This run uses the ASAP7 PDK with modified .lib files. The gates' delay, capacitance and power values were changed, so the results differ from those of the original ASAP7. The other PDK files (.lef, .gds, wire RC) are unchanged.

[src/rtl/prog_mem.sv]
// Program memory for the 4-bit CPU: combinational fetch port plus a valid/ready byte loader
// that holds the CPU in reset while it fills the array. Define PROG_MEM_DEFAULT_PROG_EN to boot the LED demo.
module prog_mem #(
   parameter int ADDR_W = 4,
   parameter int DATA_W = 8
) (
   input  logic              clk,
   input  logic              rst,
   input  logic [ADDR_W-1:0] addr,
   output logic [DATA_W-1:0] data,
   input  logic              ld_start,
   input  logic              ld_valid,
   output logic              ld_ready,
   input  logic [DATA_W-1:0] ld_data,
   input  logic              ld_last,
   output logic              cpu_hold,
   output logic              loaded,
   output logic [ADDR_W:0]   ld_count
);
   localparam int DEPTH = 1 << ADDR_W;
   localparam logic [ADDR_W:0] LAST_PTR = (ADDR_W+1)'(DEPTH - 1);

   typedef enum logic {LOAD, RUN} state_t;

`ifdef PROG_MEM_DEFAULT_PROG_EN
   localparam state_t RST_STATE = RUN;
`else
   localparam state_t RST_STATE = LOAD;
`endif

   state_t            state, state_nxt;
   logic [DATA_W-1:0] mem [DEPTH];
   logic [ADDR_W:0]   ptr;
   logic              hs;

   // ld_start wins over a same-cycle word, so that word is dropped
   assign hs       = ld_valid && (state == LOAD) && !ld_start;
   assign ld_ready = (state == LOAD);
   assign cpu_hold = (state == LOAD);
   assign loaded   = (state == RUN);
   assign data     = (state == RUN) ? mem[addr] : '0;
   assign ld_count = ptr;

   always_ff @(posedge clk) begin
      if (rst) state <= RST_STATE;
      else     state <= state_nxt;
   end

   always_comb begin
      state_nxt = state;
      if (ld_start)
         state_nxt = LOAD;
      else if (hs && (ld_last || ptr == LAST_PTR))
         state_nxt = RUN;
   end

   always_ff @(posedge clk) begin
      if (rst || ld_start) ptr <= '0;
      else if (hs)         ptr <= ptr + (ADDR_W+1)'(1);
   end

   always_ff @(posedge clk) begin
      if (rst) begin
         for (int i = 0; i < DEPTH; i++) begin
`ifdef PROG_MEM_DEFAULT_PROG_EN
            case (i)
               0:       mem[i] <= DATA_W'(8'hB1);
               1:       mem[i] <= DATA_W'(8'hB2);
               2:       mem[i] <= DATA_W'(8'hB4);
               3:       mem[i] <= DATA_W'(8'hB8);
               4:       mem[i] <= DATA_W'(8'hF0);
               default: mem[i] <= '0;
            endcase
`else
            mem[i] <= '0;
`endif
         end
      end else if (hs) begin
         mem[ptr[ADDR_W-1:0]] <= ld_data;
      end
   end
endmodule

[config.mk]
export PLATFORM = asap7
export DESIGN_NAME = prog_mem
export DESIGN_NICKNAME = d
export VERILOG_FILES = /design/src/rtl/prog_mem.sv
export SDC_FILE = /design/constraint.sdc
export NUM_CORES = 1
export LEC_CHECK = 0
export BC_NLDM_LIB_FILES = /design/modified/asap7sc7p5t_AO_RVT_FF_nldm_211120.lib /design/modified/asap7sc7p5t_INVBUF_RVT_FF_nldm_220122.lib /design/modified/asap7sc7p5t_OA_RVT_FF_nldm_211120.lib /design/modified/asap7sc7p5t_SIMPLE_RVT_FF_nldm_211120.lib /design/modified/asap7sc7p5t_SEQ_RVT_FF_nldm_220123.lib
export BUFFER_PORTS_ARGS = -buffer_cell BUFx2_ASAP7_75t_R
export CORE_UTILIZATION = 45
export CORNER = BC
export CTS_CLUSTER_SIZE = 30
export DETAILED_ROUTE_END_ITERATION = 7
export PLACE_DENSITY = 0.76
export SYNTH_ARGS = -nofsm -noshare
export SYNTH_HDL_FRONTEND = slang
export SYNTH_SLANG_ARGS = --single-unit
[constraint.sdc]
# times in ps, capacitances in fF
create_clock -name clk -period 320 [get_ports clk]
set_clock_uncertainty 20 [all_clocks]
set_input_delay 16 -clock clk [delete_from_list [all_inputs] [get_ports clk]]
set_output_delay 16 -clock clk [all_outputs]
set_load 1 [all_outputs]
[asap7_excerpts/config.mk]
# From asap7/config.mk (excerpt)
# A value set with ?= is a default, which the design's own settings replace.
export DONT_USE_CELLS          = *x1p*_ASAP7* *xp*_ASAP7*
export DONT_USE_CELLS          += SDF* ICG*
export MIN_ROUTING_LAYER       ?= M2
export MIN_CLK_ROUTING_LAYER   ?= M4
export MAX_ROUTING_LAYER       ?= M7
[asap7_excerpts/tech.lef]
# From asap7/lef/asap7_tech_1x_201209.lef (excerpt)
LAYER M2
  TYPE ROUTING ;
  DIRECTION HORIZONTAL ;
  WIDTH 0.018 ;
  PITCH 0.045 0.036 ;
END M2
LAYER M3
  TYPE ROUTING ;
  DIRECTION VERTICAL ;
  PITCH 0.036 ;
  WIDTH 0.018 ;
END M3
LAYER M4
  TYPE ROUTING ;
  DIRECTION HORIZONTAL ;
  PITCH 0.048 ;
  WIDTH 0.024 ;
END M4
LAYER M5
  TYPE ROUTING ;
  DIRECTION VERTICAL ;
  PITCH 0.048 ;
  WIDTH 0.024 ;
END M5
LAYER M6
  TYPE ROUTING ;
  DIRECTION HORIZONTAL ;
  PITCH 0.064 ;
  WIDTH 0.032 ;
END M6
LAYER M7
  TYPE ROUTING ;
  DIRECTION VERTICAL ;
  PITCH 0.064 ;
  WIDTH 0.032 ;
  TYPE ROUTING ;
  DIRECTION VERTICAL ;
END M7
# From asap7/lef/asap7sc7p5t_28_R_1x_220121a.lef (excerpt)
SITE asap7sc7p5t
  CLASS CORE ;
  SIZE 0.054 BY 0.270 ;
END asap7sc7p5t
[asap7_excerpts/setRC.tcl]
# From asap7/setRC.tcl (excerpt)
# kohm/um and fF/um, for estimates until the routed wires are extracted.
set_layer_rc -layer M2 -resistance 4.62311E-02 -capacitance 1.84542E-01
set_layer_rc -layer M3 -resistance 3.63251E-02 -capacitance 1.53955E-01
set_layer_rc -layer M4 -resistance 2.03083E-02 -capacitance 1.89434E-01
set_layer_rc -layer M5 -resistance 1.93005E-02 -capacitance 1.71593E-01
set_layer_rc -layer M6 -resistance 1.18619E-02 -capacitance 1.76146E-01
set_layer_rc -layer M7 -resistance 1.25311E-02 -capacitance 1.47030E-01
set_wire_rc -signal -resistance 3.23151E-02 -capacitance 1.73323E-01
set_wire_rc -clock -resistance 5.13971E-02 -capacitance 1.44549E-01
[asap7_excerpts/modified/cells.lib]
/* modified .lib: these are not the original PDK's values */
/* An excerpt, not the whole library; the values are the modified ones that the flow read. Cells:
   for some kinds of gate, the type with the most total area after synthesis of the first run. It
   also covers part of the worst setup path after layout of the first run. Delay tables are given
   for some arcs of that path, cut to the rows and columns near its slews and loads. Of an arc's
   conditions, only those that set its delay on the path are kept. The other tables are samples, cut
   to their first index points. Units and nominal conditions, the same in each file, are given once.
   Other cells, attributes and tables are omitted. */
/* /design/modified/asap7sc7p5t_AO_RVT_FF_nldm_211120.lib (modified) */
library (asap7sc7p5t_AO_RVT_FF_nldm_211120) {
  delay_model : table_lookup;
  capacitive_load_unit (1,ff);
  leakage_power_unit : "1pW";
  time_unit : "1ps";
  voltage_unit : "1V";
  nom_voltage : 0.77;
  lu_table_template (delay_template_7x7_x1) {
    variable_1 : input_net_transition;
    variable_2 : total_output_net_capacitance;
  }
  power_lut_template (power_template_7x7_x1) {
    variable_1 : input_transition_time;
    variable_2 : total_output_net_capacitance;
  }
  cell (AO21x1_ASAP7_75t_R) {
    area : 0.08748;
    leakage_power () {
      value : 66.4322;
    }
    pin (Y) {
      direction : output;
      function : "(A1 * A2) + (B)";
      internal_power () {
        related_pin : "B";
        when : "(!A1 * !A2)";
        rise_power (power_template_7x7_x1) {
          index_1 ("5, 10, 20");
          index_2 ("0.72, 1.44");
          values ( \
            "0.127054, 0.133031", \
            "0.120954, 0.125872", \
            "0.117382, 0.12184" \
          );
        }
      }
    }
    pin (A1) {
      direction : input;
      capacitance : 0.520807;
      rise_capacitance : 0.520807;
      fall_capacitance : 0.513741;
    }
    pin (A2) {
      direction : input;
      capacitance : 0.532705;
      rise_capacitance : 0.532705;
      fall_capacitance : 0.532561;
    }
    pin (B) {
      direction : input;
      capacitance : 0.532949;
      rise_capacitance : 0.526527;
      fall_capacitance : 0.532949;
    }
  }
  cell (AO221x1_ASAP7_75t_R) {
    area : 0.1458;
    pin (Y) {
      direction : output;
      function : "(A1 * A2) + (B1 * B2) + (C)";
      timing () {
        related_pin : "C";
        timing_sense : positive_unate;
        timing_type : combinational;
        when : "(A1 * !A2 * B1 * !B2)";
        cell_fall (delay_template_7x7_x1) {
          index_1 ("10, 20, 40");
          index_2 ("1.44, 2.88");
          values ( \
            "29.3669, 34.4397", \
            "32.0512, 37.132", \
            "36.6879, 41.8822" \
          );
        }
      }
    }
    pin (A1) {
      direction : input;
      capacitance : 0.440494;
      rise_capacitance : 0.434179;
      fall_capacitance : 0.440494;
    }
    pin (A2) {
      direction : input;
      capacitance : 0.411778;
      rise_capacitance : 0.409389;
      fall_capacitance : 0.411778;
    }
    pin (B1) {
      direction : input;
      capacitance : 0.479165;
      rise_capacitance : 0.479154;
      fall_capacitance : 0.479165;
    }
    pin (B2) {
      direction : input;
      capacitance : 0.451572;
      rise_capacitance : 0.451572;
      fall_capacitance : 0.447309;
    }
    pin (C) {
      direction : input;
      capacitance : 0.448906;
      rise_capacitance : 0.442418;
      fall_capacitance : 0.448906;
    }
  }
}
/* /design/modified/asap7sc7p5t_INVBUF_RVT_FF_nldm_220122.lib (modified) */
library (asap7sc7p5t_INVBUF_RVT_FF_nldm_211120) {
  lu_table_template (delay_template_7x7_x1) {
    variable_1 : input_net_transition;
    variable_2 : total_output_net_capacitance;
  }
  cell (BUFx2_ASAP7_75t_R) {
    area : 0.0729;
    leakage_power () {
      value : 77.411;
    }
    pin (Y) {
      direction : output;
      function : "A";
    }
    pin (A) {
      direction : input;
      capacitance : 0.669369;
      rise_capacitance : 0.669369;
      fall_capacitance : 0.668979;
    }
  }
  cell (BUFx3_ASAP7_75t_R) {
    area : 0.08748;
    pin (Y) {
      direction : output;
      function : "A";
      timing () {
        related_pin : "A";
        timing_sense : positive_unate;
        timing_type : combinational;
        cell_rise (delay_template_7x7_x1) {
          index_1 ("20, 40, 80");
          index_2 ("1.44, 2.88");
          values ( \
            "23.1052, 25.5427", \
            "28.3196, 30.8476", \
            "35.0546, 37.7525" \
          );
        }
      }
    }
    pin (A) {
      direction : input;
      capacitance : 0.804475;
      rise_capacitance : 0.804305;
      fall_capacitance : 0.804475;
    }
  }
  cell (INVx1_ASAP7_75t_R) {
    area : 0.04374;
    leakage_power () {
      value : 24.7883;
    }
    pin (Y) {
      direction : output;
      function : "!A";
      timing () {
        related_pin : "A";
        timing_sense : negative_unate;
        timing_type : combinational;
        cell_rise (delay_template_7x7_x1) {
          index_1 ("5, 10");
          index_2 ("0.72, 1.44, 2.88");
          values ( \
            "6.22915, 8.5977, 13.2357", \
            "8.00181, 10.6146, 15.2317" \
          );
        }
      }
    }
    pin (A) {
      direction : input;
      capacitance : 0.670042;
      rise_capacitance : 0.670004;
      fall_capacitance : 0.670042;
    }
  }
}
/* /design/modified/asap7sc7p5t_OA_RVT_FF_nldm_211120.lib (modified) */
library (asap7sc7p5t_OA_RVT_FF_nldm_211120) {
  lu_table_template (delay_template_7x7_x1) {
    variable_1 : input_net_transition;
    variable_2 : total_output_net_capacitance;
  }
  power_lut_template (power_template_7x7_x1) {
    variable_1 : input_transition_time;
    variable_2 : total_output_net_capacitance;
  }
  cell (OAI21x1_ASAP7_75t_R) {
    area : 0.11664;
    leakage_power () {
      value : 50.366;
    }
    pin (Y) {
      direction : output;
      function : "(!A1 * !A2) + (!B)";
      internal_power () {
        related_pin : "B";
        when : "(!A1 * A2)";
        rise_power (power_template_7x7_x1) {
          index_1 ("5, 10, 20");
          index_2 ("0.72, 1.44");
          values ( \
            "0.668013, 0.68093", \
            "0.652538, 0.660332", \
            "0.652723, 0.658638" \
          );
        }
      }
    }
    pin (A1) {
      direction : input;
      capacitance : 1.36313;
      rise_capacitance : 1.36313;
      fall_capacitance : 1.34741;
    }
    pin (A2) {
      direction : input;
      capacitance : 1.18681;
      rise_capacitance : 1.18537;
      fall_capacitance : 1.18681;
    }
    pin (B) {
      direction : input;
      capacitance : 1.51678;
      rise_capacitance : 1.5161;
      fall_capacitance : 1.51678;
    }
  }
  cell (OAI22x1_ASAP7_75t_R) {
    area : 0.1458;
    pin (Y) {
      direction : output;
      function : "(!A1 * !A2) + (!B1 * !B2)";
      timing () {
        related_pin : "A2";
        timing_sense : negative_unate;
        timing_type : combinational;
        when : "(!A1 * B1 * !B2)";
        cell_rise (delay_template_7x7_x1) {
          index_1 ("10, 20, 40, 80");
          index_2 ("0.72, 1.44");
          values ( \
            "10.0235, 12.2506", \
            "12.5432, 15.4089", \
            "16.1059, 19.8229", \
            "21.2339, 25.9666" \
          );
        }
      }
    }
    pin (A1) {
      direction : input;
      capacitance : 1.3174;
      rise_capacitance : 1.29942;
      fall_capacitance : 1.3174;
    }
    pin (A2) {
      direction : input;
      capacitance : 1.46871;
      rise_capacitance : 1.46871;
      fall_capacitance : 1.46765;
    }
    pin (B1) {
      direction : input;
      capacitance : 1.21483;
      rise_capacitance : 1.21331;
      fall_capacitance : 1.21483;
    }
    pin (B2) {
      direction : input;
      capacitance : 1.37419;
      rise_capacitance : 1.37419;
      fall_capacitance : 1.35609;
    }
  }
}
/* /design/modified/asap7sc7p5t_SIMPLE_RVT_FF_nldm_211120.lib (modified) */
library (asap7sc7p5t_SIMPLE_RVT_FF_nldm_250407) {
  lu_table_template (delay_template_7x7) {
    variable_1 : input_net_transition;
    variable_2 : total_output_net_capacitance;
  }
  cell (AND2x2_ASAP7_75t_R) {
    area : 0.08748;
    cell_leakage_power : 53.0059;
    leakage_power () {
      value : 53.0059;
    }
    pin (Y) {
      direction : output;
      function : "(A * B)";
      timing () {
        related_pin : "A";
        timing_sense : positive_unate;
        timing_type : combinational;
        cell_fall (delay_template_7x7) {
          index_1 ("10, 20, 40");
          index_2 ("1.44, 2.88");
          values ( \
            "26.3837, 29.9938", \
            "31.7051, 35.317", \
            "40.1306, 43.9018" \
          );
        }
      }
    }
    pin (A) {
      direction : input;
      capacitance : 0.650356;
      rise_capacitance : 0.650356;
      fall_capacitance : 0.637371;
    }
    pin (B) {
      direction : input;
      capacitance : 0.663563;
      rise_capacitance : 0.66256;
      fall_capacitance : 0.663563;
    }
  }
  cell (NAND2x1_ASAP7_75t_R) {
    area : 0.08748;
    cell_leakage_power : 68.6414;
    leakage_power () {
      value : 68.6414;
    }
    pin (Y) {
      direction : output;
      function : "(!A) + (!B)";
      timing () {
        related_pin : "A";
        timing_sense : negative_unate;
        timing_type : combinational;
        cell_rise (delay_template_7x7) {
          index_1 ("5, 10, 20");
          index_2 ("0.72, 1.44, 2.88");
          values ( \
            "8.29779, 10.4402, 14.6048", \
            "10.0516, 12.2068, 16.3997", \
            "13.1549, 15.7193, 20.0775" \
          );
        }
      }
    }
    pin (A) {
      direction : input;
      capacitance : 0.981872;
      rise_capacitance : 0.981872;
      fall_capacitance : 0.951232;
    }
    pin (B) {
      direction : input;
      capacitance : 0.9833;
      rise_capacitance : 0.981835;
      fall_capacitance : 0.9833;
    }
  }
  cell (NOR3x1_ASAP7_75t_R) {
    area : 0.16038;
    cell_leakage_power : 30.5466;
    leakage_power () {
      value : 30.5466;
    }
    pin (Y) {
      direction : output;
      function : "(!A * !B * !C)";
      timing () {
        related_pin : "A";
        timing_sense : negative_unate;
        timing_type : combinational;
        cell_rise (delay_template_7x7) {
          index_1 ("5, 10, 20");
          index_2 ("0.72, 1.44");
          values ( \
            "11.199, 14.6446", \
            "13.4734, 16.9652", \
            "16.3471, 20.9436" \
          );
        }
      }
    }
    pin (A) {
      direction : input;
      capacitance : 1.77969;
      rise_capacitance : 1.77969;
      fall_capacitance : 1.77384;
    }
    pin (B) {
      direction : input;
      capacitance : 1.73165;
      rise_capacitance : 1.67055;
      fall_capacitance : 1.73165;
    }
    pin (C) {
      direction : input;
      capacitance : 1.68293;
      rise_capacitance : 1.61519;
      fall_capacitance : 1.68293;
    }
  }
  cell (OR3x1_ASAP7_75t_R) {
    area : 0.08748;
    cell_leakage_power : 42.956;
    leakage_power () {
      value : 42.956;
    }
    pin (Y) {
      direction : output;
      function : "(A) + (B) + (C)";
      timing () {
        related_pin : "A";
        timing_sense : positive_unate;
        timing_type : combinational;
        cell_rise (delay_template_7x7) {
          index_1 ("5, 10, 20");
          index_2 ("0.72, 1.44");
          values ( \
            "9.28654, 11.2215", \
            "10.5947, 12.5321", \
            "12.3816, 14.3469" \
          );
        }
      }
    }
    pin (A) {
      direction : input;
      capacitance : 0.660232;
      rise_capacitance : 0.660232;
      fall_capacitance : 0.658992;
    }
    pin (B) {
      direction : input;
      capacitance : 0.619319;
      rise_capacitance : 0.607475;
      fall_capacitance : 0.619319;
    }
    pin (C) {
      direction : input;
      capacitance : 0.652731;
      rise_capacitance : 0.639495;
      fall_capacitance : 0.652731;
    }
  }
  cell (XNOR2x2_ASAP7_75t_R) {
    area : 0.16038;
    cell_leakage_power : 75.6389;
    leakage_power () {
      value : 75.6389;
    }
    pin (Y) {
      direction : output;
      function : "(A * B) + (!A * !B)";
      timing () {
        related_pin : "A";
        timing_sense : non_unate;
        timing_type : combinational;
        cell_rise (delay_template_7x7) {
          index_1 ("5, 10");
          index_2 ("1.44, 2.88, 5.76");
          values ( \
            "31.1029, 34.504, 40.6103", \
            "32.8361, 36.2452, 42.3453" \
          );
        }
      }
    }
    pin (A) {
      direction : input;
      capacitance : 0.952371;
      rise_capacitance : 0.94673;
      fall_capacitance : 0.952371;
    }
    pin (B) {
      direction : input;
      capacitance : 0.892619;
      rise_capacitance : 0.892619;
      fall_capacitance : 0.808031;
    }
  }
}
/* /design/modified/asap7sc7p5t_SEQ_RVT_FF_nldm_220123.lib (modified) */
library (asap7sc7p5t_SEQ_RVT_FF_nldm_220123) {
  lu_table_template (delay_template_7x7) {
    variable_1 : input_net_transition;
    variable_2 : total_output_net_capacitance;
  }
  power_lut_template (passive_power_template_7x1) {
    variable_1 : input_transition_time;
  }
  cell (DFFHQNx1_ASAP7_75t_R) {
    area : 0.2916;
    leakage_power () {
      value : 146.177;
    }
    pin (QN) {
      direction : output;
      function : "IQN";
      timing () {
        related_pin : "CLK";
        timing_sense : non_unate;
        timing_type : rising_edge;
        cell_fall (delay_template_7x7) {
          index_1 ("10, 20");
          index_2 ("1.44, 2.88, 5.76");
          values ( \
            "47.7659, 55.1616, 66.5011", \
            "51.2424, 58.6303, 69.9735" \
          );
        }
      }
    }
    pin (CLK) {
      direction : input;
      capacitance : 0.443708;
      rise_capacitance : 0.439832;
      fall_capacitance : 0.443708;
      internal_power () {
        when : "(!D * !QN)";
        fall_power (passive_power_template_7x1) {
          index_1 ("5, 10");
          values ( \
            "0.978117, 0.970222" \
          );
        }
      }
    }
    pin (D) {
      direction : input;
      capacitance : 0.528147;
      rise_capacitance : 0.528147;
      fall_capacitance : 0.526368;
    }
    ff (IQN,IQNN) {
      clocked_on : "CLK";
      next_state : "!D";
    }
  }
}
Results with the modified .lib:
Word-level counts from Yosys, hierarchy flattened
Memory sizes are Yosys's and may differ from the RTL's.
Cells that the tools add are included.
{ "word_totals": {"reg_bits": 6, "ram_bits": 128, "input_bits": 17, "output_inout_bits": 16, "wordCells": 23, "memories": 1} }
{ "classes": {"addsub": 1, "n_eq_ne": 1, "mux": 9, "n_bitwise": 1, "reduce_logical": 8} }
{ "memory_table": {"columns": ["name", "words", "width", "rd", "rd_clocked_by_memory_dff", "write_ports", "line_no", "rtl"], "rows": [
  ["mem", 16, 8, 1, 0, 16, "32", "logic [DATA_W-1:0] mem [DEPTH];"]
]} }
{ "ops": {"columns": ["operator", "count"], "rows": [
  ["8-bit two-way mux", 2],
  ["8-bit OR reduction", 1],
  ["1-bit two-way mux", 6],
  ["5-bit by 1-bit adder with 5-bit output (second input constant)", 1],
  ["5-bit by 4-bit equality test with 1-bit output (second input constant)", 1],
  ["4-bit two-way mux", 1],
  ["1-bit logical AND", 3],
  ["1-bit logical OR", 2],
  ["2-bit OR reduction", 1],
  ["1-bit logical NOT", 1],
  ["1-bit inverter", 1]
]} }

Depth between registers and ports, before layout
Gate-level depths: netlist of the first run.
{ "logic_depth": {"ltp_word": 8, "depth_mapped": 9, "depth_no_buf": 5} }

Least setup slack after synthesis of the first run
No wires, ideal clock.
{ "synth_path": {"kind": "reg2reg", "startpoint": "reg ptr[2], in the netlist ld_count[2]", "endpoint": "mem mem[4][5]", "setup_ps": 11.4, "t_arrival_ps": 290.5, "required_time_ps": 288.6, "setup_slack_ps": -2.0, "path_stages_with_launch": 8, "n_path_buf": 2, "period_less_slack_ps": 322.0, "cell_sequence": "DFFHQNx1 -> INVx1 -> AND2x2 -> AND4x1 -> BUFx3 -> BUFx6f -> NOR3x1 -> AO21x1"} }
{ "synth_lines": {"columns": ["element", "line_no", "rtl"], "rows": [
  ["from (decl)", "33", "logic [ADDR_W:0] ptr;"],
  ["from (signal assigned)", "59", "else if (hs) ptr <= ptr + (ADDR_W+1)'(1);"],
  ["to (decl)", "32", null]
]} }

Final worst setup path of the first run
{ "layout_path": {"startpoint": "mem mem[3][4]", "endpoint": "out data[4]"} }
{ "layout_between": {"elab_chain_cells": 2} }
{ "layout_lines": {"columns": ["element", "line_no", "rtl"], "rows": [
  ["memory 16 x 8 bit", null, null],
  ["8-bit two-way mux", "41", "assign data = (state == RUN) ? mem[addr] : '0;"],
  ["to (decl)", "10", "output logic [DATA_W-1:0] data,"]
]} }
No other way between the ends.

Use of the excerpt's cells after synthesis of the first run
{ "synth_cell_usage": {"columns": ["lib_cell", "count", "total_area_um2"], "rows": [
  ["DFFHQNx1", 134, 39.074],
  ["AO21x1", 113, 9.885],
  ["OAI21x1", 81, 9.448],
  ["NOR3x1", 40, 6.415],
  ["AND2x2", 72, 6.299],
  ["BUFx2", 56, 4.082],
  ["AO221x1", 8, 1.166],
  ["OAI22x1", 8, 1.166],
  ["NAND2x1", 13, 1.137],
  ["OR3x1", 13, 1.137],
  ["INVx1", 17, 0.744],
  ["BUFx3", 8, 0.700],
  ["XNOR2x2", 3, 0.481],
  ["other types (16)", 135, 15.192],
  ["all cells", 701, 96.928]
]} }

Cell delays on the worst setup path of the routed design of the first run
With extracted wires. A load is pins plus wire; the timer also models wire resistance, so a delay can differ from the table's value at that load.
{ "layout_path_start": {"kind": "reg2out", "launch_clock_arrival_ps": 98.7} }
{ "layout_arcs": {"columns": ["lib_cell", "arc", "edge_in_out", "input_wire_delay_ps", "in_slew_ps", "load_fF", "arc_delay_ps", "out_arrival_ps"], "rows": [
  ["DFFHQNx1", "CLK -> QN", "rise -> fall", 0.0, 16.3, 1.54, 50.5, 149.2],
  ["AND2x2", "A -> Y", "fall -> fall", 0.0, 22.9, 0.91, 31.6, 180.8],
  ["AO21x1", "B -> Y", "fall -> fall", 0.1, 12.7, 0.75, 19.9, 200.8],
  ["AO22x1", "A2 -> Y", "fall -> fall", 0.1, 9.7, 1.12, 23.7, 224.7],
  ["AO221x1", "C -> Y", "fall -> fall", 0.2, 15.0, 2.66, 34.7, 259.6],
  ["OAI22x1", "A2 -> Y", "fall -> rise", 0.7, 23.3, 1.21, 15.1, 275.4],
  ["BUFx3", "A -> Y", "rise -> rise", 0.2, 22.7, 1.13, 23.3, 298.8]
]} }
{ "layout_capture": {"t_arrival_ps": 299.0, "required_time_ps": 284.0, "setup_slack_ps": -15.0} }

Results with the modified .lib:
==> metrics.sh, run 1 <==
FINAL_HOLD_VIOLATIONS=0
DIE_WIDTH_UM=16.7
VIAS=6805
GRT_FIRST_PASS_WIRELENGTH_UM=3130
WORST_HOLD_PATH.NUM_CELLS=6
GRT_SETUP_UNREPAIRED='true'
LAYOUT_MIN_CYCLE_TIME_PS=335
YOSYS_SYNTHESIS_WARNING_COUNT=1
LAYOUT-DRIVE-GT1-SHARE=0.419
CRIT_ARRIVAL_PS=299
FILLER_CELL_COUNT=913
VIOLATIONS_IN_THE_FINAL_REPORTS='setup timing'
GRT_UTIL_ALL_LAYERS=0.0875
AREA_OF_THE_MULTI_INPUT_GATES_SQ_UM=51.0
ANTENNA_CELLS=0
FINAL-MAX-SLEW-VIOLATION-COUNT=0
SYNTH-COMPOUND-AREA-SHARE=0.335
CP-STARTPOINT='mem[3][4]$_SDFFCE_PN0P_'
FP.DIEH_UM=16.7
ROUTE.DETAILED.WL_PER_INST_UM=2.25
SYNTH_SIMPLE_GATE_AREA_FRAC=0.185
TIMING.CRITICAL_PATH.FANOUT_MAX=2
PRE_CTS_SLACK_PS=9.16
DRT-VIAS-PER-INSTANCE=7.62
INITIAL_UTILIZATION=0.454
DP_HPWL_UM=1320
REGTOREGSTARTPOINT='ld_count[3]$_SDFFE_PP0P_'
FINALCRITPERIODSHARE=1.05
TRITONCTS_NUM_SINKS=134
CLOCK_TREE.ROOT_CELL='BUFx4'
TOTAL_POWER_uW=1760
YOSYSUNIQUECELLTYPES=29
MEASURED_SLEW_AT_THE_WORST_SLEW_CHECK_PIN_PS=229
ITER_0_DRT_VIOLATIONS=146
POSTLAYOUTCOREUTIL=0.511
SYNTH-XOR-AREA-SHARE=0.00496
VDD_IR_DROP_MAX_uV=4860
AVGSYNTHCELLAREA_SQ_UM=0.138
FINAL_SETUP_MARGIN_PS=-15.0
M4_LENGTH_UM=174
POWER_DENSITY_mW_PER_MM2=16100
SETUP.WORST_PATH.START_CLASS='flip-flop'
OUTCOME='complete, but fails checks'
CLK_PATH_BUF_DEPTH=2
MAPPEDNETLISTAREA_SQ_UM=96.9
CRITPATHCAPTURE='data[4]'
WORSTREGTOREGCELLS=6
FP-ROW-COUNT=54
WL_UM=2010
CRITICAL_PATH_REQUIRED_PS=284
MAX_FREQ_GHz=2.99
MAXCAPVIOLCOUNT=0
DIE-AREA_SQ_UM=278
HIGHEST-SIGNAL-LAYER='M5'
SEQCELLAREA_SQ_UM=39.1
OVERFLOW=0
FIN_NETS=789
INSERTION_DELAY_PS=100
HOLD_CLASS='in -> reg'
CORE_BOX_AREA_SQ_UM=213
YOSYS.AREA_SHARE.ADDER=0
FF2FF_SETUP_SLACK_PS=8
DETAIL_ROUTE.WIRELENGTH.M2_UM=772
SYNTH-SEQ-CELLS=134
DOMINANT_COMBINATIONAL_CELL_FAMILY_BY_AREA_AFTER_SYNTHESIS='compound AO/OA/AOI/OAI gates'
SYN2LAYOUT_AREA_GROWTH_PCT=12.6
ANTENNA_LEFT=0
SYNTH_SEQ_AREA_SHARE=0.403
CRITICAL_R2R_CAPTURE='mem[5][0]$_SDFFCE_PN0P_'
SLEW-LIMIT-HEADROOM=0.284
CTS_TREE='done'
GRT_START_MAX_NET_PINS=66
CTS_HTREE_LEVELS=4
DRCVIOLATIONCOUNT=0
CLK_PIN_SLEW_WORST_PATHS_PS=16
IO_BUFFERS=32
FIRST_GLOBAL_VIAS=6249
TOP_LEVEL_PORTS=33
SYN_INST=701
POWER.STATIC_LEAKAGE_uW=0.0579
CRIT_PATH_END_KIND='primary output'
TRITONCTS_BUFFER_COUNT=17
CRITPATHKIND='reg -> out'
SETUP_VIOLATIONS=8
M3WIRELENGTH_UM=1020
SYN_NETS=718
GPL.FINAL_WEIGHTED_CONGESTION=0.545
DRT_PASS1_ITERATIONS=4
## report_power, final
| part | internal [uW] | switching (uW) | total [uW] |
|---|---|---|---|
| Sequential | 849 | 3.48 | 853 |
| Combinational | 71.3 | 76.3 | 148 |
| Clock | 524 | 238 | 761 |
| Total | 1440 | 317 | 1760 |
## worst max-delay path: stages, from the launching register on
cell	delay, ps
DFFHQNx1	50
AND2x2	32
AO21x1	20
AO22x1	24
AO221x1	35
OAI22x1	15
BUFx3	23
## cell usage in the layout (no fill, tap or decap), types with 5 or more instances in the layout
cell type / instances
OA211x2: 8
BUFx2: 76
AO21x1: 113
AND4x1: 5
OAI22x1: 8
AO221x1: 8
OAI21x1: 81
INVx3: 5
BUFx3: 42
OA21x2: 73
INVx1: 17
AND2x2: 71
OR3x1: 13
NAND2x1: 13
AO22x1: 7
DFFHQNx1: 133
NOR2x1: 5
AO222x2: 8
AND3x1: 5
BUFx6f: 9
BUFx10: 16
NOR3x1: 40
BUFx5: 5
## state kept, by name, summed over array words and instances, names as in the netlist
name	count
ld_count	5
loaded	1
mem	128
## layer usage
metal,up-vias,GRT usage
M1,2620,-
M2,3763,0.200
M3,382,0.183
M4,40,0.0184
M5,0,0.0227
M6,0,0
M7,-,0
## cell type report
type / count / share of cell area
clock buffers: 24 / 0.0371
well taps: 108 / 0.0289
repair buffers: 125 / 0.0955
flip-flops and latches: 134 / 0.358
multi-input cells: 475 / 0.467
inverters: 19 / 0.00815
clock inverters: 8 / 0.00494
## timing repair
item | in CTS | in global routing
pin swaps | 3 | 2
setup buffers | 11 | 9
endpoints found under the setup margin | 8 | 8
hold buffers | 50 | 0
resized for setup | 9 | 1
hold endpoints to repair | 134 | 0
## worst min-delay path by stage
stage | slack (ps) | endpoint | startpoint
2_1_floorplan | -3 | mem[6][0]$_SDFFCE_PN0P_ | ld_data[0]
3_3_place_gp | 30 | mem[6][6]$_SDFFCE_PN0P_ | mem[6][6]$_SDFFCE_PN0P_
5_1_grt | 2 | mem[6][3]$_SDFFCE_PN0P_ | ld_data[3]
6_report | 5 | mem[6][3]$_SDFFCE_PN0P_ | ld_data[3]
4_1_cts | 2 | mem[6][3]$_SDFFCE_PN0P_ | ld_data[3]
3_5_place_dp | 30 | mem[6][3]$_SDFFCE_PN0P_ | mem[6][3]$_SDFFCE_PN0P_
## stage by stage
stage                     hold WS [ps]  TNS, ps  instances  cell area, sq um
final                             5.05    -98.9        893               109
after global routing              1.65     -170        893               109
after CTS                         2.04     -131        884               108
after detailed placement          29.8        0        791              99.0
after global placement            29.6        0        791              99.0
after floorplan                  -3.00        0        701              97.0
## cell families after synthesis
family                 after synthesis
XOR/XNOR                             3
AND/OR/NAND/NOR                    165
flip-flops                         134
buffers and inverters               92
AO/OA/AOI/OAI                      307
## synthesized netlist by cell type (all sizes together)
library cell,instances,area share
DFFHQN,134,0.40
AO21,113,0.10
OAI21,81,0.097
BUF,73,0.062
OA21,73,0.077
AND2,72,0.065
NOR3,40,0.066
INV,19,0.0092
NAND2,13,0.012
OR3,13,0.012
AO221,8,0.012
AO222,8,0.014
AO22,8,0.011
OA211,8,0.0096
OAI22,8,0.012
AND3,5,0.0045
AND4,5,0.0053
NOR2,5,0.0045
OR4,4,0.0042
NAND3,3,0.0050
OR2,3,0.0027
XNOR2,3,0.0050
AND5,1,0.0030
OR5,1,0.0012
Power figures use the tool's default switching activity.
==> run 2, diff against run 1 <==
REMOVE_ABC_BUFFERS = 1   (was not set)
Results with the modified .lib:
==> run 2 against run 1 <==
Compared with the run above:
- the run still ends with setup timing unresolved
- sequential cell count unchanged
- critical path depth unchanged
- global-route usage about the same
- first-iteration DRC count increased by 33%
- cell area decreased by 0.52%
- cell count decreased by 0.90%
- worst setup slack got worse by 1.7 ps
- sequential power about the same
- core utilization decreased by 0.27 points
- sequential share of layout area increased by 0.19 points
- maximum frequency decreased by 0.52%
- register-to-register slack improved by 2 ps
- critical path type unchanged
==> metrics.sh, run 2 (synthesized netlist as in run 1, its figures left out) <==
FINAL-MAX-SLEW-VIOLATION-COUNT=0  # unchanged
POWER.SWITCHING_FRACTION=0.181  # +0.000919
CORE_BOX_AREA_SQ_UM=213  # unchanged
ANTENNA_CELLS=0  # unchanged
POWER_DENSITY_mW_PER_MM2=16300  # +1.2%
GRT_UTIL_ALL_LAYERS=0.0875  # about the same
DRCVIOLATIONCOUNT=0  # unchanged
GRT_START_MAX_NET_PINS=65  # -1.5%
VDD_IR_DROP_MAX_uV=5500  # +13%
CRIT_PATH_END_KIND='primary output'
MOST_COMMON_CELL_AFTER_LAYOUT_FILL_AND_TAPS_ASIDE='DFFHQNx1'
FINAL_CELLS=885  # -0.90%
LAYOUT_MIN_CYCLE_TIME_PS=337  # +1.73 ps
CRIT_ARRIVAL_PS=301  # +2 ps
CP-STARTPOINT='mem[3][0]$_SDFFCE_PN0P_'
DRT_PASS1_ITERATIONS=4  # unchanged
FIRST_GLOBAL_VIAS=6195  # -0.86%
WL_UM=1990  # -0.80%
CTS_TREE='done'
GRT_FIRST_PASS_WIRELENGTH_UM=3150  # +0.61%
CLOCK_TREE.ROOT_CELL='BUFx4'
FP-ROW-COUNT=54  # unchanged
DP_HPWL_UM=1310  # -0.30%
COUNT_OF_BUFFER_AND_INVERTER_CELLS_ON_THE_CRITICAL_PATH=1  # unchanged
CTS_HTREE_LEVELS=4  # unchanged
FINAL_HOLD_VIOLATIONS=0  # unchanged
CLK_PATH_BUF_DEPTH=2  # unchanged
TOP_LEVEL_PORTS=33  # unchanged
POWER_REPORT.INTERNAL_TOTAL_uW=1450  # +0.52%
CRITPATHKIND='reg -> out'
VIOLATIONS_IN_THE_FINAL_REPORTS='setup timing'
TOP_REGISTER='mem'
CRIT_PATH_CELL_TRACE='AND2x2 -> AO21x1 -> AO22x1 -> AO221x1 -> OAI22x1 -> BUFx3'
PLACEDCELLCOUNT=793  # +0.25%
MAXCAPVIOLCOUNT=0  # unchanged
SETUP.WORST_PATH.START_CLASS='flip-flop'
ITER_0_DRT_VIOLATIONS=194  # +33%
CP_SLOWEST_CELL='DFFHQNx1'
LAYOUT.CELLS.MOST_COMMON_LIST='133 x DFFHQNx1, 113 x AO21x1, 81 x OAI21x1'
MIN_FROM='ld_data[3]'
FINALCRITPERIODSHARE=1.05  # +0.00542
CPPEAKSTAGEDELAY_PS=52  # about the same
LAYOUT-DRIVE-GT1-SHARE=0.413  # -0.00598
FIN_NETS=781  # -1.0%
OUTCOME='complete, but fails checks'
LARGEST_REGISTER_FF_COUNT=128  # unchanged
POWER_SWITCHING_uW=321  # +1.1%
OVERFLOW=0  # unchanged
TIMING.CRITICAL_PATH.FANOUT_MAX=2  # unchanged
VIAS=6807  # +0.029%
MAX_FREQ_GHz=2.97  # -0.52%
INITIAL_UTILIZATION=0.454  # unchanged
ROUTE.DETAILED.WL_PER_INST_UM=2.25  # about the same
SYN2LAYOUT_AREA_GROWTH_PCT=12.0
TOTAL_POWER_uW=1770  # +0.63%
MEASURED_SLEW_AT_THE_WORST_SLEW_CHECK_PIN_PS=161  # -68.4 ps
ANTENNA_LEFT=0  # unchanged
CRITPATHTOPFAMILY='compound AO/OA/AOI/OAI gates'
CRITICAL_PATH_REQUIRED_PS=284  # about the same
TRITONCTS_NUM_SINKS=134  # unchanged
DIE_WIDTH_UM=16.7  # unchanged
SEQ_PWR_SHARE=0.481  # -0.003
CLKPWRFRAC=0.436  # +0.004
POWER.STATIC_LEAKAGE_uW=0.0573  # -1.0%
FP.DIEH_UM=16.7  # unchanged
SLEW-LIMIT-HEADROOM=0.498  # +0.214
IO_BUFFERS=32  # unchanged
REGTOREGSTARTPOINT='loaded$_SDFFE_PP0P_'
CLK_PIN_SLEW_WORST_PATHS_PS=16  # about the same
TIMING.SETUP.TNS_PS=-87.9  # +11.1 ps
DIE-AREA_SQ_UM=278  # unchanged
GRT_SETUP_UNREPAIRED='true'
SETUP_VIOLATIONS=8  # unchanged
COMB_POWER_SHARE=0.084  # about the same
GPL.FINAL_WEIGHTED_CONGESTION=0.566  # +3.9%
FINAL_SETUP_MARGIN_PS=-16.7  # -1.73 ps
DRT-VIAS-PER-INSTANCE=7.69  # +0.93%
INSERTION_DELAY_PS=98  # -2 ps
HOLD_CLASS='in -> reg'
TRITONCTS_BUFFER_COUNT=17  # unchanged
## run 2: path summary, 6_finish.rpt
kind         slack (ps)  cells after the start                      end
max                 -17                      6                  data[0]
min                   2                      5  mem[9][3]$_SDFFCE_PN0P_
max reg2reg          10                      6  mem[4][2]$_SDFFCE_PN0P_
min reg2reg          31                      2  mem[6][3]$_SDFFCE_PN0P_
## run 2: layer usage
layer,GRT usage,up-vias,wire (um)
M1,-,2604,-
M2,0.203,3749,754
M3,0.184,410,1030
M4,0.0202,44,179
M5,0.0160,0,31
M6,0,0,0
M7,0,-,0
## run 2: worst min-delay path: stages
cell	delay [ps]
BUFx2	15
BUFx2	19
BUFx2	20
BUFx2	39
OA21x2	26
## run 2: cell type report
type,count,area [sq um]
inverters,19,0.889
clock buffers,24,4.10
well taps,108,3.15
fillers,930,105
clock inverters,8,0.525
flip-flops and latches,134,39.1
multi-input cells,475,51.0
repair buffers,117,9.84
## run 2: stage by stage
stage / hold WS [ps] / util / worst slack (ps) / instance area (sq um)
after global routing: 1.92 / 0.509 / -23.2 / 109
after global placement: 29.6 / 0.464 / -6.93 / 99.0
after detailed placement: 30.0 / 0.464 / -12.9 / 99.0
after CTS: 0.219 / 0.507 / -17.4 / 108
final: 1.81 / 0.509 / -16.7 / 109
after floorplan: -3.01 / - / -56.4 / 90.9
## run 2: power by group through the flow
stage / Clock [uW] / Combinational [uW] / Sequential, uW
CTS: 773 / 147 / 852
detailed placement: 0 / 131 / 884
floorplan: 0 / 68.9 / 884
global route: 795 / 153 / 851
finish: 772 / 148 / 852
global placement: 0 / 130 / 884
## run 2: timing repair
action / 4_1_cts / 5_1_grt
gates resized for setup: 10 / 0
setup endpoints to repair: 16 / 8
setup buffers: 18 / 5
hold buffers: 38 / 0
hold endpoints to repair: 134 / 0
pin swaps: 5 / 1
==> run 3, diff against run 2 <==
--- a/config.mk
+++ b/config.mk
@@ -8,3 +8,2 @@
 export BC_NLDM_LIB_FILES = /design/modified/asap7sc7p5t_AO_RVT_FF_nldm_211120.lib /design/modified/asap7sc7p5t_INVBUF_RVT_FF_nldm_220122.lib /design/modified/asap7sc7p5t_OA_RVT_FF_nldm_211120.lib /design/modified/asap7sc7p5t_SIMPLE_RVT_FF_nldm_211120.lib /design/modified/asap7sc7p5t_SEQ_RVT_FF_nldm_220123.lib
-export BUFFER_PORTS_ARGS = -buffer_cell BUFx2_ASAP7_75t_R
 export CORE_UTILIZATION = 45
@@ -13,3 +12,4 @@
 export DETAILED_ROUTE_END_ITERATION = 7
-export PLACE_DENSITY = 0.76
+export DONT_BUFFER_PORTS = 1
+export PLACE_DENSITY = 0.74
 export REMOVE_ABC_BUFFERS = 1
==> constraint.sdc (replaced) <==
# times in ps, capacitances in fF
create_clock -name clk -period 320 [get_ports clk]
set_clock_uncertainty 20 [all_clocks]
set_input_delay 0 -clock clk [delete_from_list [all_inputs] [get_ports clk]]
set_output_delay 0 -clock clk [all_outputs]
set_load 1 [all_outputs]
Results with the modified .lib:
==> run 3 against run 2 <==
Compared with the run above:
- the flow now finishes without violations
- sequential share of layout area rose by 0.74 points
- combinational power fell by 8%
- routed wire length fell by 2.9%
- non-clock buffer count fell by 21
- cell count fell by 2.5%
- maximum frequency rose by 7.5%
- critical endpoint is now mem[12][0]$_SDFFCE_PN0P_
- highest routed layer unchanged
==> metrics.sh, run 3 (synthesized netlist as in run 1, its figures left out) <==
OUTCOME='complete, no violations'
FP-ROW-COUNT=54  # unchanged
LAYOUT.CELL_AREA.NON_FILLER_SQ_UM=106  # -2.0%
ANTENNA_LEFT=0  # unchanged
GRT_UTIL_ALL_LAYERS=0.0861  # -0.00140
CRIT_ARRIVAL_PS=378  # +78 ps
CTS_HTREE_LEVELS=4  # unchanged
FINAL_HOLD_VIOLATIONS=0  # unchanged
MEASURED_SLEW_AT_THE_WORST_SLEW_CHECK_PIN_PS=242  # +81.7 ps
FINAL-MAX-SLEW-VIOLATION-COUNT=0  # unchanged
ROUTE.DETAILED.WL_PER_INST_UM=2.24  # -0.39%
CLK_PATH_BUF_DEPTH=2  # unchanged
GRT_START_MAX_NET_PINS=66  # +1.5%
MAX_FREQ_GHz=3.19  # +7.5%
GRT_SETUP_UNREPAIRED='false'
DP_HPWL_UM=1170  # -11%
LARGEST_REGISTER_FF_COUNT=128  # unchanged
IO_BUFFERS=0  # -100%
TRITONCTS_NUM_SINKS=134  # unchanged
DIE-AREA_SQ_UM=278  # unchanged
LAYOUT_MIN_CYCLE_TIME_PS=313  # -23.6 ps
DRT-VIAS-PER-INSTANCE=7.67  # -0.25%
GPL.FINAL_WEIGHTED_CONGESTION=0.548  # -3.3%
POWER.STATIC_LEAKAGE_uW=0.0540  # -5.6%
CRITPATHKIND='reg -> reg'
CORE_BOX_AREA_SQ_UM=213  # unchanged
TRITONCTS_BUFFER_COUNT=17  # unchanged
GRT_FIRST_PASS_WIRELENGTH_UM=3090  # -2.0%
FINALCRITPERIODSHARE=0.978  # -0.0736
DRCVIOLATIONCOUNT=0  # unchanged
LAYOUT.CELLS.MOST_COMMON_LIST='133 x DFFHQNx1, 113 x AO21x1, 84 x BUFx2'
ITER_0_DRT_VIOLATIONS=130  # -33%
OVERFLOW=0  # unchanged
CTS_TREE='done'
VDD_IR_DROP_MAX_uV=4520  # -18%
INSERTION_DELAY_PS=104  # +6 ps
TOP_REGISTER='mem'
CLOCK_TREE.ROOT_CELL='BUFx4'
POWER_DENSITY_mW_PER_MM2=16700  # +2.1%
WL_UM=1940  # -2.9%
PRE_CTS_SLACK_PS=-17.7  # -4.79 ps
DRT_PASS1_ITERATIONS=4  # unchanged
FINAL_SETUP_MARGIN_PS=6.88  # +23.6 ps
LAYOUT-DRIVE-GT1-SHARE=0.399  # -0.0145
MAXCAPVIOLCOUNT=0  # unchanged
ANTENNA_CELLS=0  # unchanged
HOLD_CLASS='in -> reg'
SYN2LAYOUT_AREA_GROWTH_PCT=9.75
FIN_NETS=760  # -2.7%
PLACEDCELLCOUNT=749  # -5.5%
DETAILED_PLACE.AREA_SQ_UM=95.5  # -3.6%
CRITICAL_PATH_REQUIRED_PS=385  # +101 ps
TOP_LEVEL_PORTS=33  # unchanged
DIE_WIDTH_UM=16.7  # unchanged
FINAL_CELLS=863  # -2.5%
FP.DIEH_UM=16.7  # unchanged
TIMING.CRITICAL_PATH.FANOUT_MAX=9  # +7
CRIT_PATH_END_KIND='flip-flop'
SETUP_VIOLATIONS=0  # -8
FIRST_GLOBAL_VIAS=6199  # +0.065%
CLK_PIN_SLEW_WORST_PATHS_PS=17  # about the same
SLEW-LIMIT-HEADROOM=0.243  # -0.255
SETUP.WORST_PATH.START_CLASS='flip-flop'
VIAS=6621  # -2.7%
MOST_COMMON_CELL_AFTER_LAYOUT_FILL_AND_TAPS_ASIDE='DFFHQNx1'
INITIAL_UTILIZATION=0.454  # unchanged
run 3: final timing paths:
| check | startpoint | slack, ps | end | cells after the start |
|---|---|---|---|---|
| worst max-delay path | ld_count[3]$_SDFFE_PP0P_ | 7 | mem[12][0]$_SDFFCE_PN0P_ | 8 |
| worst min-delay path | ld_data[7] | 3 | mem[0][7]$_SDFFCE_PN0P_ | 6 |
| worst max register to register | ld_count[3]$_SDFFE_PP0P_ | 7 | mem[12][0]$_SDFFCE_PN0P_ | 8 |
| worst min register to register | mem[6][4]$_SDFFCE_PN0P_ | 31 | mem[6][4]$_SDFFCE_PN0P_ | 2 |
run 3: layout make-up:
type / instances / area [sq um]
Fill cell: 985 / 107
Multi-Input combinational cell: 475 / 51.0
Sequential cell: 134 / 39.1
Timing Repair Buffer: 96 / 7.68
Clock buffer: 28 / 4.43
Tap cell: 108 / 3.15
Inverter: 19 / 0.889
Clock inverter: 3 / 0.175
run 3: timing repair:
action	in CTS	in global routing
endpoints found under the hold margin	134	18
setup buffers	2	0
hold buffers	79	2
endpoints found under the setup margin	5	12
pin swaps	1	0
run 3: power by group:
| group | total (uW) | internal, uW | switching (uW) |
|---|---|---|---|
| Clock | 783 | 557 | 227 |
| Sequential | 853 | 849 | 3.98 |
| Combinational | 136 | 68.4 | 67.6 |
| Total | 1770 | 1470 | 298 |
run 3: critical path: stages, from the launching register on:
cell	delay [ps]
DFFHQNx1	52
BUFx3	29
OR4x1	23
BUFx2	25
OR3x1	38
BUFx3	50
OAI21x1	12
OA21x2	22
BUFx2	19
run 3: stage by stage:
stage,hold slack (ps),setup TNS (ps),total power (uW),util
after floorplan,-19.0,-1779,953,-
after CTS,0.130,0,1770,0.498
after detailed placement,-15.8,-126,964,0.447
after global placement,-15.5,-142,964,0.447
final,2.58,0,1770,0.499
after global routing,1.49,0,1800,0.499
run 3: metal layers:
layer / wire (um) / global-route usage
M2: 714 / 0.185
M3: 1010 / 0.185
M4: 155 / 0.0202
M5: 49 / 0.0260
M6: 0 / 0
M7: 0 / 0
